<file path="src/rtl/fetch_unit_if.sv">
// Fetch front-end bus: instruction-memory port, redirect input and decode handshake.
// The master side is the fetch unit; the slave side is memory, branch unit and decode.
`timescale 1ns/1ps
interface fetch_unit_if #(
    parameter int XLEN = 32
);
    logic            imem_req;
    logic [XLEN-1:0] imem_addr;
    logic [31:0]     imem_rdata;

    logic            redirect_valid;
    logic [XLEN-1:0] redirect_pc;

    logic            out_valid;
    logic            out_ready;
    logic [31:0]     out_instr;
    logic [XLEN-1:0] out_pc;

    modport master (
        output imem_req, imem_addr,
        input  imem_rdata,
        input  redirect_valid, redirect_pc,
        output out_valid, out_instr, out_pc,
        input  out_ready
    );

    modport slave (
        input  imem_req, imem_addr,
        output imem_rdata,
        output redirect_valid, redirect_pc,
        input  out_valid, out_instr, out_pc,
        output out_ready
    );
endinterface

</file>
<file path="src/rtl/fetch_unit.sv">
// Instruction-fetch front end: PC generation, one-deep request pipeline to a synchronous
// instruction memory, and a prefetch FIFO of {pc, instr} presented to decode.
`timescale 1ns/1ps
module fetch_unit #(
    parameter int              XLEN       = 32,
    parameter logic [XLEN-1:0] PC_RESET   = '0,
    parameter int              FIFO_DEPTH = 4
) (
    input  logic         clk,
    input  logic         reset,
    fetch_unit_if.master bus
);
    localparam int PTR_W = $clog2(FIFO_DEPTH);
    localparam int CNT_W = $clog2(FIFO_DEPTH + 1);
    localparam int OCC_W = CNT_W + 1;

    logic [XLEN-1:0]  pc_q;
    logic [XLEN-1:0]  inflight_pc_q;
    logic             inflight_q;
    logic             kill_q;

    logic [XLEN-1:0]  fifo_pc    [FIFO_DEPTH];
    logic [31:0]      fifo_instr [FIFO_DEPTH];
    logic [PTR_W-1:0] rd_ptr_q;
    logic [PTR_W-1:0] wr_ptr_q;
    logic [CNT_W-1:0] count_q;

    logic             pop;
    logic             push;
    logic             issue;
    logic [OCC_W-1:0] occupancy;

    assign bus.out_valid = (count_q != '0);
    assign pop           = bus.out_valid & bus.out_ready;
    assign push          = inflight_q & ~kill_q & ~bus.redirect_valid;

    // Credit check: a request is only issued if its response is guaranteed a FIFO slot.
    assign occupancy = OCC_W'(count_q) + OCC_W'(inflight_q) - OCC_W'(pop);
    assign issue     = ~reset & ~bus.redirect_valid & (occupancy < OCC_W'(FIFO_DEPTH));

    assign bus.imem_req  = issue;
    assign bus.imem_addr = pc_q;

    assign bus.out_instr = bus.out_valid ? fifo_instr[rd_ptr_q] : '0;
    assign bus.out_pc    = bus.out_valid ? fifo_pc[rd_ptr_q]    : '0;

    // NOTE: registers use <= so every flop samples pre-edge values regardless of statement order.
    always_ff @(posedge clk) begin
        if (reset) begin
            pc_q          <= PC_RESET;
            inflight_pc_q <= '0;
            inflight_q    <= 1'b0;
            kill_q        <= 1'b0;
            rd_ptr_q      <= '0;
            wr_ptr_q      <= '0;
            count_q       <= '0;
        end else begin
            kill_q     <= bus.redirect_valid & inflight_q;
            inflight_q <= issue;
            if (issue) begin
                pc_q          <= pc_q + XLEN'(4);
                inflight_pc_q <= pc_q;
            end
            // Redirect flushes everything; a pop in the same cycle has already been taken by decode.
            if (bus.redirect_valid) begin
                pc_q     <= bus.redirect_pc & ~XLEN'(3);
                rd_ptr_q <= '0;
                wr_ptr_q <= '0;
                count_q  <= '0;
            end else begin
                if (push) wr_ptr_q <= wr_ptr_q + PTR_W'(1);
                if (pop)  rd_ptr_q <= rd_ptr_q + PTR_W'(1);
                count_q <= count_q + CNT_W'(push) - CNT_W'(pop);
            end
        end
    end

    // NOTE: the storage array is deliberately not reset; out_valid gates the head so stale words never escape.
    always_ff @(posedge clk) begin
        if (push) begin
            fifo_pc[wr_ptr_q]    <= inflight_pc_q;
            fifo_instr[wr_ptr_q] <= bus.imem_rdata;
        end
    end
endmodule
</file>
<file path="src/flat_wrapper.sv">
// flat-port wrapper written by rule: the top's interface ports become plain ports
module fetch_unit_flat 
#(
    parameter int              XLEN       = 32,
    parameter logic [XLEN-1:0] PC_RESET   = '0,
    parameter int              FIFO_DEPTH = 4
)
  (clk, reset, bus_imem_req, bus_imem_addr, bus_imem_rdata, bus_redirect_valid, bus_redirect_pc, bus_out_valid, bus_out_instr, bus_out_pc, bus_out_ready);
  fetch_unit_if #(.XLEN(XLEN)) bus_i ();
  input  logic clk;
  input  logic reset;
  output wire logic [$bits(bus_i.imem_req)-1:0] bus_imem_req;
  output wire logic [$bits(bus_i.imem_addr)-1:0] bus_imem_addr;
  input wire logic [$bits(bus_i.imem_rdata)-1:0] bus_imem_rdata;
  input wire logic [$bits(bus_i.redirect_valid)-1:0] bus_redirect_valid;
  input wire logic [$bits(bus_i.redirect_pc)-1:0] bus_redirect_pc;
  output wire logic [$bits(bus_i.out_valid)-1:0] bus_out_valid;
  output wire logic [$bits(bus_i.out_instr)-1:0] bus_out_instr;
  output wire logic [$bits(bus_i.out_pc)-1:0] bus_out_pc;
  input wire logic [$bits(bus_i.out_ready)-1:0] bus_out_ready;
  assign bus_imem_req = bus_i.imem_req;
  assign bus_imem_addr = bus_i.imem_addr;
  assign bus_i.imem_rdata = bus_imem_rdata;
  assign bus_i.redirect_valid = bus_redirect_valid;
  assign bus_i.redirect_pc = bus_redirect_pc;
  assign bus_out_valid = bus_i.out_valid;
  assign bus_out_instr = bus_i.out_instr;
  assign bus_out_pc = bus_i.out_pc;
  assign bus_i.out_ready = bus_out_ready;
  fetch_unit #(.XLEN(XLEN), .PC_RESET(PC_RESET), .FIFO_DEPTH(FIFO_DEPTH)) u_core (.clk(clk), .reset(reset), .bus(bus_i));
endmodule
</file>
<file path="config.mk">
export PLATFORM = asap7
export DESIGN_NAME = fetch_unit_flat
export DESIGN_NICKNAME = d
export VERILOG_FILES = /design/src/rtl/fetch_unit_if.sv /design/src/rtl/fetch_unit.sv /design/src/flat_wrapper.sv
export SDC_FILE = /design/constraint.sdc
export NUM_CORES = 1
export LEC_CHECK = 0
export ABC_AREA = 1
export BUFFER_PORTS_ARGS = -buffer_cell BUFx4_ASAP7_75t_R
export CORE_MARGIN = 1.5
export CORE_UTILIZATION = 55
export CORNER = WC
export DETAILED_ROUTE_END_ITERATION = 10
export PLACE_DENSITY = 0.77
export SYNTH_ARGS = -nofsm -noshare
export SYNTH_HDL_FRONTEND = slang
export SYNTH_SLANG_ARGS = --single-unit
</file>
<file path="constraint.sdc">
# times in ps, capacitances in fF
create_clock -name clk -period 515 [get_ports clk]
set_input_delay 25.75 -clock clk [delete_from_list [all_inputs] [get_ports clk]]
set_output_delay 25.75 -clock clk [all_outputs]
set_load 0.5 [all_outputs]
</file>
== Word-level counts from Yosys, hierarchy flattened ==
Memories as Yosys holds them, arrays and structs flattened. A register that Yosys moved wholly into a read port is not among the register bits.
Cells that the tools add are included.
Operators by class
  $add $sub $neg: 7
  magnitude comparators: 1
  mux-type cells: 10
  bitwise operators: 9
  reductions and logical operators: 3
Operators with widths (number)
  2-to-1 mux 32 bit: 4
  adder 32 x 3 -> 32 bit, second input constant: 1
  2-to-1 mux 2 bit: 4
  bitwise AND 1 bit: 6
  adder 2 x 1 -> 2 bit, second input constant: 2
  adder 3 x 1 -> 4 bit: 1
  < comparator 4 x 3 -> 1 bit, second input constant: 1
  subtractor 4 x 1 -> 4 bit: 1
  adder 3 x 1 -> 3 bit: 1
  NOT 1 bit: 3
  nonzero test 3 bit: 1
  subtractor 3 x 1 -> 3 bit: 1
  2-to-1 mux 1 bit: 2
  nonzero test 2 bit: 1
  OR reduction 2 bit: 1
Storage, ports and cells
  flip-flop bits (word level): 73
  RAM bits: 256
  bits of input ports: 68
  output and inout bits: 98
  word-level logic and storage cells: 40
  memories: 2
Memories
  u_core.fifo_instr: depth 4, width 32, read ports 1, clocked after memory_dff 1, wr ports 1, RTL line fetch_unit.sv:23  | logic [31:0] fifo_instr [FIFO_DEPTH];
  u_core.fifo_pc: depth 4, width 32, read ports 1, clocked after memory_dff 1, wr ports 1, RTL line fetch_unit.sv:22  | logic [XLEN-1:0] fifo_pc [FIFO_DEPTH];

== Longest topological paths before layout ==
Gate-level depths: netlist of run 1.
  depth in word-level cells: 7
  gate-level depth with buffers: 9

== Worst setup path after synthesis of run 1 ==
OpenSTA, ideal clock, no wires.
  path kind: register to register
  start: register u_core.count_q[1]
  end: register u_core.inflight_pc_q[23]
  library setup time: 28.6 ps
  arrival time: 396.0 ps
  slack: 90.4 ps
  cell stages (with the launch flop): 9
  path through: DFFHQNx1 NAND2x1 NAND3x2 NOR2x1 OAI21x1 INVx2 BUFx2 OA21x2 OA21x2
Between the ends
  cells in the longest elaborated chain, start to end: 5
  elaborated cells between the ends (all ways): 6
RTL lines
  from (decl): RTL line fetch_unit.sv:26  | logic [CNT_W-1:0] count_q;
  from (signal assigned): RTL line fetch_unit.sv:73  | count_q <= count_q + CNT_W'(push) - CNT_W'(pop);
  branches (longest 2 deep; another with adder 3 x 1 -> 4 bit)
  subtractor 4 x 1 -> 4 bit (*): RTL line fetch_unit.sv:38  | assign occupancy = OCC_W'(count_q) + OCC_W'(inflight_q) - OCC_W'(pop);
  < comparator 4 x 3 -> 1 bit (*): RTL line fetch_unit.sv:39  | assign issue = ~reset & ~bus.redirect_valid & (occupancy < OCC_W'(FIFO_DEPTH));
  bitwise AND 1 bit (*): RTL line fetch_unit.sv:39
  to (signal assigned): RTL line fetch_unit.sv:62  | inflight_pc_q <= pc_q;
  to (decl): RTL line fetch_unit.sv:18  | logic [XLEN-1:0] inflight_pc_q;
Mark *: on every way between the ends.
A chain may end at the register's enable or synchronous reset.

==> run summary, run 1 <==
Iter 0 DRT Violations: 306
global-route wire length before repair: 7660 µm
final core occ: 67.7%
Post-Syn Area: 219 µm²
CTS H-tree depth: 2
Hold WS: 13.8 ps
cts bufs inserted: 41
switching pwr: 323 µW
Vert. Die Dim: 23.0 µm
largest delay contributor family on the critical path: buffers and inverters
Crit path largest cell delay: 112 ps
worst hold-check path type: in -> reg
FF+latch count, synth: 319
area share of the largest cell type after synthesis: 42.5%
register area share after synthesis: 42.5%
clk buf depth: 3
RSZ-0062 raised after global routing: yes
Nets: 2139
die width: 23.0 µm
row count: 73
post-synthesis adder-cell area fraction: 0.0932%
Post-synth ARST share: 0%
xor/xnor share of the synthesized area: 0.952%
# setup viols final: 1
Flop pwr share: 49.7%
Final Hold Viols: 0
Layout area overhead: 21.5%
largest family of logic cells by synthesized area: compound AO/OA/AOI/OAI gates
Data required, critical path: 489 ps
Synth area leader: DFFHQNx1
Slew HR: 40.8%
drt total wl: 4850 µm
Switching Fraction: 23.2%
Least-Margin Pin Slew: 190 ps
IO Pins: 166
Die ar.: 527 µm²
Crit Path Category: reg -> out
TritonCTS clock tree: done
post-synthesis compound-gate area fraction: 31.2%
Leak: 3.69 µW
Max Slew Vio Count: 0
Yosys warnings: 1
total number of vias: 16014
Crit-path slowest cell: DFFHQNx3
critical-path maximum fanout: 7
routed len/inst: 2.16 µm
CTS Root Cell: BUFx4
count of input and output buffers: 159
ANT nets after route: 0
largest net degree at the start of global routing: 51
Pwr Density: 5240 nW/µm²
dpl hpwl: 2880 µm
failing checks: setup timing
layout cell share with drive strength beyond 1: 36.1%
routability cong.: 0.539
vias in the first global route: 15089
post-synthesis cell type count: 30
Antenna Cells: 0
Simple-Gate Fraction of Synth Area: 17.6%
crit path cell chain: BUFx12f, BUFx12f, BUFx16f, AO21x1, AO21x1, AOI21x1, BUFx4f
clock latency on the worst-skew pair: 142 ps
top cells by area, synth: DFFHQNx1 (42%), AO21x1 (16%), NOR2x1 (12%)
fin crit share: 100%
Worst VDD drop: 1.81 mV
drt pass-1 iters: 4
pre-CTS setup slack: 59.4 ps
Synth Flop Type: DFFHQNx1
Cells after Synth: 1669
Setup crit start kind: register
outcome: complete, but fails checks
combinational power share: 16.1%
f_max: 1.94 GHz
Core Footprint: 393 µm²
CTS Sinks: 319
clock share of power: 34.2%
total gr overflow: 0
Total GRT Usage: 10.9%
Initial Utilization: 55.8%
Via density: 7.14
Post-route DRC: 0
minimum clock period: 516 ps
worst setup margin: -0.973 ps
Avg Synthesized Cell Area: 0.131 µm²
# Max-Cap Violations: 0
Setup Skew: 9.02 ps
Worst EP arrival: 490 ps
CP bufs+invs: 4
clk slew on worst S/H paths: 22 ps
internal cell power: 1070 µW
crit path capture type: output port
logic make-up (layout without fill, tap and decap cells):
family	Yosys count	count (layout)
buf+inv	218	644
flops	319	319
simple gates	416	416
xor+xnor	13	13
other cells	1	4
fa+ha+maj	1	1
compound gates	701	701
routing by layer:
layer | track usage [%] | part of all wire, % | wire length, µm | vias to the layer above
M7 | 0 | 0 | 0 | -
M6 | 0 | 0 | 0 | 0
M5 | 2.52 | 3.0 | 145 | 0
M4 | 2.85 | 10 | 487 | 151
M3 | 22.8 | 50 | 2410 | 884
M2 | 24.7 | 37 | 1820 | 8607
M1 | - | - | - | 6372
power groups by stage:
stage	combinational, µW	clock, µW	sequential [µW]
global route	235	501	695
CTS	222	480	692
detailed placement	188	0	710
finish	224	477	692
floorplan	157	0	707
global placement	186	0	710
through the flow:
| stage | power [µW] | setup TNS [ps] | instances | area, µm² |
|---|---|---|---|---|
| floorplan | 864 | 0 | 1672 | 219 |
| global placement | 896 | 0 | 1885 | 231 |
| detailed placement | 898 | 0 | 1885 | 231 |
| CTS | 1390 | -64.8 | 2236 | 265 |
| global route | 1430 | -970 | 2244 | 266 |
| finish | 1390 | -0.973 | 2244 | 266 |
what timing repair did:
action	in CTS	in global routing
cloned	11	3
setup buffers	16	5
pin swaps	31	9
hold endpoints to repair	167	0
setup endpoints to repair	64	63
hold buffers	253	0
resized for setup	109	4
worst min-delay path: stages:
cell and delay, ps:
BUFx2 23, BUFx2 26, BUFx4 37, BUFx2 32, AO21x1 32
sequential cells by signal (all words and copies together), names as in the netlist, named ones only:
name and cells:
u_core.inflight_q 1, u_core.wr_ptr_q 2, u_core.inflight_pc_q 30, u_core.count_q 3
u_core.fifo_pc 120, u_core.fifo_instr 128, u_core.rd_ptr_q 2, u_core.kill_q 1
u_core.bus.imem_addr 30
cells in the mapped netlist, types with 2 or more instances:
master	number
AO21x1	406
DFFHQNx1	319
NOR2x1	299
AOI21x1	101
AO21x2	94
INVx1	85
BUFx2	74
OA21x2	60
NAND2x1	57
BUFx3	30
AOI22x1	24
NAND3x1	19
BUFx6f	17
OAI21x1	16
AND2x2	14
XOR2x2	13
AND3x1	9
BUFx12f	9
OR2x2	6
OR3x1	4
INVx3	2
NOR2x2	2
NOR3x1	2
path summary, 6_finish.rpt:
kind / startpoint / endpoint / slack, ps / cells after the start
setup / recovery: register / bus_out_instr[27] / -1 / 7
hold reg to reg: u_core.inflight_pc_q[16] / u_core.fifo_pc[2][16] / 102 / 2
hold / removal: bus_imem_rdata[0] / u_core.fifo_instr[2][0] / 14 / 5
setup reg to reg: u_core.count_q[1] / u_core.bus.imem_addr[19] / 20 / 12
area by class of cell:
cell class	count	area, µm²
Multi-Input combinational cell	1131	109
Tie cell	4	0.175
Fill cell	1934	127
Timing Repair inverter	2	0.146
Tap cell	146	4.26
Timing Repair Buffer	483	45.0
Inverter	88	4.08
Clock buffer	70	9.90
Clock inverter	1	0.0729
Sequential cell	319	93.1
placed cells by master, fill, tap and decap left out, types with 3 or more instances in the layout:
cell type	count
BUFx4	127
NAND2x1	56
XOR2x2	13
DFFHQNx1	317
OAI21x1	16
OR3x1	4
BUFx3	8
NAND3x1	19
INVx3	5
AOI22x1	24
BUFx6f	14
OA21x2	60
NOR2x1	298
AND2x2	14
BUFx8	37
BUFx12f	13
BUFx5	7
BUFx4f	54
AO21x2	94
AO21x1	406
BUFx2	289
TIELOx1	4
INVx1	82
OR2x2	6
AND3x1	9
AOI21x1	101
NOR2x2	3
(Power assumes the default switching activity.)
==> run 2, diff against run 1 <==
--- a/config.mk
+++ b/config.mk
@@ -8,10 +8,10 @@
 export ABC_AREA = 1
 export BUFFER_PORTS_ARGS = -buffer_cell BUFx4_ASAP7_75t_R
 export CORE_MARGIN = 1.5
-export CORE_UTILIZATION = 55
+export CORE_UTILIZATION = 54
 export CORNER = WC
 export DETAILED_ROUTE_END_ITERATION = 10
-export PLACE_DENSITY = 0.77
+export PLACE_DENSITY = 0.78
 export SYNTH_ARGS = -nofsm -noshare
 export SYNTH_HDL_FRONTEND = slang
 export SYNTH_SLANG_ARGS = --single-unit
==> constraint.sdc (replaced) <==
# times in ps, capacitances in fF
create_clock -name clk -period 435 [get_ports clk]
set_input_delay 21.75 -clock clk [delete_from_list [all_inputs] [get_ports clk]]
set_output_delay 21.75 -clock clk [all_outputs]
set_load 0.5 [all_outputs]
==> run 2 against run 1 <==
Effect of this change: via count increased by 2.0%; critical path type unchanged; worst hold slack lost 1.9 ps; worst setup slack got worse by 70 ps; critical path depth down 1; core utilization rose by 0.97 points; non-clock buffer count up 60; sequential power up 18%; the run still ends with setup timing unresolved.
==> run summary, run 2 (same netlist as run 1, synthesis figures left out) <==
crit path capture type: output port (unchanged)
Pwr Density: 6020 nW/µm² (was 5240 nW/µm²)
# setup viols final: 111 (was 1)
most common cell after layout, fill and taps aside: AO21x1 (unchanged)
IO Pins: 166 (unchanged)
clk slew on worst S/H paths: 23 ps (was 22 ps)
global-route wire length before repair: 7670 µm (was 7660 µm)
Iter 0 DRT Violations: 233 (was 306)
die width: 23.1 µm (was 23.0 µm)
fin crit share: 116%
M3 usage: 22.6% (was 22.8%)
Setup crit start kind: register (unchanged)
Vert. Die Dim: 23.1 µm (was 23.0 µm)
Initial Utilization: 54.6% (was 55.8%)
Layout area overhead: 25.9% (was 21.5%)
M4 wire length: 534 µm (was 487 µm)
drt pass-1 iters: 4 (unchanged)
Total GRT Usage: 10.9% (about the same)
RSZ-0062 raised after global routing: yes (unchanged)
Largest regs: u_core.fifo_instr x128, u_core.fifo_pc x120 (unchanged)
cts bufs inserted: 39 (was 41)
CTS Root Cell: BUFx4 (unchanged)
Nets: 2197 (was 2139)
clk buf depth: 3 (unchanged)
routed len/inst: 2.20 µm (was 2.16 µm)
total gr overflow: 0 (unchanged)
dpl hpwl: 2940 µm (was 2880 µm)
grt M2 use: 24.8% (was 24.7%)
CTS H-tree depth: 2 (unchanged)
Crit Path Category: reg -> out (unchanged)
worst hold-check path type: in -> reg (unchanged)
max reg flops: 128 (unchanged)
row count: 74 (was 73)
f_max: 1.98 GHz
Top Usage Layer GRT: M2 (unchanged)
# Max-Cap Violations: 0 (unchanged)
Antenna Cells: 0 (unchanged)
CTS Sinks: 319 (unchanged)
Leak: 3.93 µW (was 3.69 µW)
Max Slew Vio Count: 0 (unchanged)
ANT nets after route: 0 (unchanged)
Die ar.: 535 µm² (was 527 µm²)
count of input and output buffers: 159 (unchanged)
clock latency on the worst-skew pair: 147 ps (was 142 ps)
Least-Margin Pin Slew: 223 ps (was 190 ps)
failing checks: setup timing (unchanged)
drt total wl: 5060 µm (was 4850 µm)
Largest Register: u_core.fifo_instr (unchanged)
Final Hold Viols: 0 (unchanged)
Via density: 7.10 (was 7.14)
critical-path maximum fanout: 10 (was 7)
wire length on M3: 2550 µm (was 2410 µm)
Setup Total Neg Slack: -5378 ps (was -0.973 ps)
Data required, critical path: 413 ps (was 489 ps)
Final Total Pwr: 1660 µW (was 1390 µW)
WL M2: 1860 µm (was 1820 µm)
Worst VDD drop: 2.38 mV (was 1.81 mV)
filler instances: 1866 (was 1934)
layout cell share with drive strength beyond 1: 38.5% (was 36.1%)
TritonCTS clock tree: done (unchanged)
Post-route DRC: 0 (unchanged)
worst setup margin: -71.2 ps (was -0.973 ps)
routability cong.: 0.552 (was 0.539)
vias in the first global route: 15169 (was 15089)
Setup Skew: 12.0 ps (was 9.02 ps)
minimum clock period: 506 ps
total number of vias: 16340 (was 16014)
Worst EP arrival: 484 ps (was 490 ps)
largest net degree at the start of global routing: 47 (was 51)
Core Footprint: 401 µm² (was 393 µm²)
outcome: complete, but fails checks (unchanged)
M4 Use GR: 3.12% (was 2.85%)
Slew HR: 30.4% (was 40.8%)
leading cell types in the layout, fill and taps excluded: AO21x1 (406), DFFHQNx1 (317), BUFx2 (313) (was AO21x1 (406), DFFHQNx1 (317), NOR2x1 (298))
run 2: cell types whose count changed in the layout (fill, tap and decap cells not counted), sizes merged:
cell	previous run	this run
BUF	553	608
INV	91	93
run 2: cell type report:
| class | instances | area (µm²) | share of cell area, % |
|---|---|---|---|
| clock inverters | 3 | 0.219 | 0.0793 |
| repair inverters | 2 | 0.146 | 0.0529 |
| repair buffers | 543 | 52.9 | 19.2 |
| well taps | 148 | 4.32 | 1.57 |
| clock buffers | 65 | 9.70 | 3.52 |
| inverters | 88 | 4.17 | 1.51 |
| tie cells | 4 | 0.175 | 0.0635 |
| multi-input cells | 1131 | 111 | 40.3 |
| flip-flops and latches | 319 | 93.1 | 33.8 |
run 2: critical path, cell delays in order (launching register included):
cell	delay (ps)
DFFHQNx3	119
BUFx12f	44
BUFx8	46
AO21x1	34
AO21x1	35
AOI21x1	25
BUFx4f	33
run 2: stage by stage:
stage	cells	util [%]	hold WS, ps	area [µm²]	worst slack [ps]
after floorplan	1672	-	31.3	219	10.4
after CTS	2266	66.9	0.0874	269	-78.4
after global routing	2303	68.7	2.02	276	-95.9
after detailed placement	1907	58.1	67.0	233	8.94
after global placement	1907	58.1	66.6	233	13.0
final	2303	68.7	11.9	276	-71.2
run 2: power breakdown:
group	internal (µW)	leakage, µW	switching [µW]	total, µW
Clock	324	0.180	239	563
Sequential	779	0.994	39.1	819
Combinational	167	2.76	108	278
Total	1270	3.93	386	1660
run 2: metal layers:
| layer | vias up | part of all wire (%) |
|---|---|---|
| M6 | 0 | 0 |
| M4 | 131 | 11 |
| M2 | 8819 | 37 |
| M1 | 6475 | - |
| M5 | 0 | 2.4 |
| M7 | - | 0 |
| M3 | 915 | 50 |
run 2: final timing paths:
check | start | endpoint | slack (ps) | cells after the start
worst max-delay path | register | bus_out_pc[21] | -71 | 6
worst min-delay path | bus_out_ready | u_core.rd_ptr_q[0] | 12 | 6
worst max register to register | u_core.count_q[1] | u_core.bus.imem_addr[20] | -48 | 14
worst min register to register | u_core.inflight_pc_q[8] | u_core.fifo_pc[1][8] | 101 | 2
run 2: repair_timing:
item	CTS	global route
endpoints found under the setup margin	64	186
hold buffers	266	18
endpoints found under the hold margin	168	33
setup buffers	13	10
gates resized for setup	124	87
pin swaps	11	17
cloned	12	11
==> run 3, diff against run 2 <==
--- a/config.mk
+++ b/config.mk
@@ -7,11 +7,13 @@
 export LEC_CHECK = 0
 export ABC_AREA = 1
 export BUFFER_PORTS_ARGS = -buffer_cell BUFx4_ASAP7_75t_R
+export CORE_ASPECT_RATIO = 0.8
 export CORE_MARGIN = 1.5
-export CORE_UTILIZATION = 54
+export CORE_UTILIZATION = 55
 export CORNER = WC
 export DETAILED_ROUTE_END_ITERATION = 10
-export PLACE_DENSITY = 0.78
+export GPL_TIMING_DRIVEN = 0
+export PLACE_DENSITY = 0.77
 export SYNTH_ARGS = -nofsm -noshare
 export SYNTH_HDL_FRONTEND = slang
 export SYNTH_SLANG_ARGS = --single-unit
==> constraint.sdc (replaced) <==
# times in ps, capacitances in fF
create_clock -name clk -period 537 [get_ports clk]
set_input_delay 26.85 -clock clk [delete_from_list [all_inputs] [get_ports clk]]
set_output_delay 26.85 -clock clk [all_outputs]
set_load 0.5 [all_outputs]
==> run 3 against run 2 <==
Effect of this change: the run now ends clean; power down 22%; sequential share of layout area up 2.0 points; worst setup slack better by 91 ps; clock-buffer cell count down 35; clock power down 26%; via count down 2.7%.
==> run summary, run 3 (same netlist as run 1, synthesis figures left out) <==
outcome: complete, no violations (was complete, but fails checks)
global-route wire length before repair: 7730 µm (was 7670 µm)
max reg flops: 128 (unchanged)
Crit-path slowest cell: DFFHQNx1 (was DFFHQNx3)
Worst Setup SP: u_core.count_q[1]
minimum clock period: 517 ps
CTS Root Cell: BUFx8 (was BUFx4)
largest delay contributor family on the critical path: buffers and inverters (unchanged)
Iter 0 DRT Violations: 231 (was 233)
crit path capture type: output port (unchanged)
Setup crit start kind: register (unchanged)
hold path start: bus_imem_rdata[10] (was bus_out_ready)
TritonCTS clock tree: done (unchanged)
CTS H-tree depth: 1 (was 2)
worst reg2reg path depth: 11 (was 14)
slack of the worst reg-to-reg path: 33 ps (was -48 ps)
IO Pins: 166 (unchanged)
worst hold stages: 4 (was 6)
Leak: 3.69 µW (was 3.93 µW)
worst hold-check path type: in -> reg (unchanged)
Hold Path End: u_core.fifo_instr[2][10] (was u_core.rd_ptr_q[0])
RSZ-0062 raised after global routing: no (was yes)
drt pass-1 iters: 4 (unchanged)
layout cell share with drive strength beyond 1: 34.2% (was 38.5%)
Die ar.: 528 µm² (was 535 µm²)
Worst EP arrival: 490 ps (was 484 ps)
Largest regs: u_core.fifo_instr x128, u_core.fifo_pc x120 (unchanged)
routed len/inst: 2.30 µm (was 2.20 µm)
Nets: 2102 (was 2197)
clock latency on the worst-skew pair: 125 ps (was 147 ps)
WL M2: 1950 µm (was 1860 µm)
Crit Path Category: reg -> out (unchanged)
Largest Register: u_core.fifo_instr (unchanged)
FF-to-FF End: u_core.bus.imem_addr[13] (was u_core.bus.imem_addr[20])
Area after DPL: 239 µm² (was 233 µm²)
Max Slew Vio Count: 0 (unchanged)
critical-path maximum fanout: 10 (unchanged)
filler instances: 2035 (was 1866)
vias in the first global route: 14851 (was 15169)
ANT nets after route: 0 (unchanged)
Final Hold Viols: 0 (unchanged)
f_max: 1.93 GHz
M4 wire length: 501 µm (was 534 µm)
count of input and output buffers: 157 (was 159)
clk buf depth: 3 (unchanged)
CTS Sinks: 319 (unchanged)
routability cong.: 0.564 (was 0.552)
clk slew on worst S/H paths: 24 ps (was 23 ps)
Post-route DRC: 0 (unchanged)
Worst VDD drop: 2.18 mV (was 2.38 mV)
dpl hpwl: 3460 µm (was 2940 µm)
row count: 65 (was 74)
Vert. Die Dim: 20.8 µm (was 23.1 µm)
die width: 25.3 µm (was 23.1 µm)
R2R Path Start: u_core.count_q[1] (unchanged)
# Max-Cap Violations: 0 (unchanged)
largest net degree at the start of global routing: 24 (was 47)
Layout area overhead: 18.9% (was 25.9%)
total gr overflow: 0 (unchanged)
fin crit share: 96.3%
drt total wl: 5000 µm (was 5060 µm)
Setup Total Neg Slack: 0 ps (was -5378 ps)
Data required, critical path: 510 ps (was 413 ps)
Slew HR: 48.0% (was 30.4%)
Pwr Density: 4940 nW/µm² (was 6020 nW/µm²)
Least-Margin Pin Slew: 166 ps (was 223 ps)
Antenna Cells: 0 (unchanged)
cts bufs inserted: 18 (was 39)
Setup Skew: 10.5 ps (was 12.0 ps)
most common cell after layout, fill and taps aside: AO21x1 (unchanged)
Core Footprint: 390 µm² (was 401 µm²)
Finished Cell Area: 260 µm² (was 276 µm²)
Via density: 7.32 (was 7.10)
total number of vias: 15903 (was 16340)
CP bufs+invs: 4 (was 3)
leading cell types in the layout, fill and taps excluded: AO21x1 (406), DFFHQNx1 (319), NOR2x1 (299) (was AO21x1 (406), DFFHQNx1 (317), BUFx2 (313))
# setup viols final: 0 (was 111)
crit path cell chain: BUFx2, NAND2x1, NOR2x1, OAI21x1, INVx2, BUFx4f, BUFx4 (was BUFx12f, BUFx8, AO21x1, AO21x1, AOI21x1, BUFx4f)
Crit path largest cell delay: 104 ps (was 119 ps)
wire length on M3: 2450 µm (was 2550 µm)
Total GRT Usage: 11.2% (was 10.9%)
Initial Utilization: 56.1% (was 54.6%)
-- run 3: cell types whose count changed in the layout (fill, tap and decap cells not counted), sizes merged --
cell	change
BUF	-107
INV	-5
-- run 3: cell type report --
| class | instances | area (µm²) | share of cell area (%) |
|---|---|---|---|
| plain buffers | 130 | 13.2 | 5.08 |
| clock buffers | 30 | 7.63 | 2.93 |
| inverters | 88 | 3.98 | 1.53 |
| multi-input cells | 1131 | 109 | 41.9 |
| flip-flops and latches | 319 | 93.0 | 35.7 |
| well taps | 130 | 3.79 | 1.46 |
| tie cells | 4 | 0.175 | 0.0672 |
| repair buffers | 341 | 29.4 | 11.3 |
-- run 3: where the power goes --
| part | leakage, µW | internal [µW] | switching (µW) |
|---|---|---|---|
| clock network | 0.162 | 232 | 186 |
| registers | 0.992 | 631 | 31.5 |
| logic | 2.54 | 121 | 81.9 |
-- run 3: per-layer routing --
| layer | global-route usage (%) | share of wire (%) |
|---|---|---|
| M2 | 26.6 | 39 |
| M3 | 23.6 | 49 |
| M4 | 2.38 | 10 |
| M5 | 1.50 | 2.0 |
| M6 | 0 | 0 |
| M7 | 0 | 0 |
-- run 3: what timing repair did --
action | in CTS | in global routing
hold buffers | 175 | 2
gates resized for setup | 20 | 7
setup endpoints to repair | 64 | 62
gates cloned | 0 | 0
endpoints found under the hold margin | 169 | 3
pin swaps | 1 | 2
setup buffers | 3 | 4
-- run 3: metrics by stage --
stage | util, % | worst slack [ps] | hold slack, ps | power [µW] | cells
floorplan | - | 112 | 36.4 | 828 | 1672
global placement | 61.2 | 68.0 | 76.0 | 864 | 1959
detailed placement | 61.2 | 63.8 | 76.5 | 866 | 1959
CTS | 66.6 | 1.97 | 0.0644 | 1290 | 2167
global route | 66.7 | 2.18 | 1.09 | 1320 | 2173
finish | 66.7 | 20.0 | 4.95 | 1290 | 2173
-- run 3: how the worst max path moves through the flow --
stage	end	slack [ps]	cells past startpoint
after floorplan	u_core.inflight_pc_q[23]	112	8
after global placement	u_core.bus.imem_addr[12]	68	7
after detailed placement	u_core.bus.imem_addr[12]	64	7
after CTS	bus_out_pc[15]	2	7
after global routing	bus_imem_req	2	7
final	bus_imem_req	20	7
-- run 3: tightest hold or removal path: stages --
cell,delay (ps)
BUFx2,23
BUFx4,37
BUFx2,33
AO21x1,32
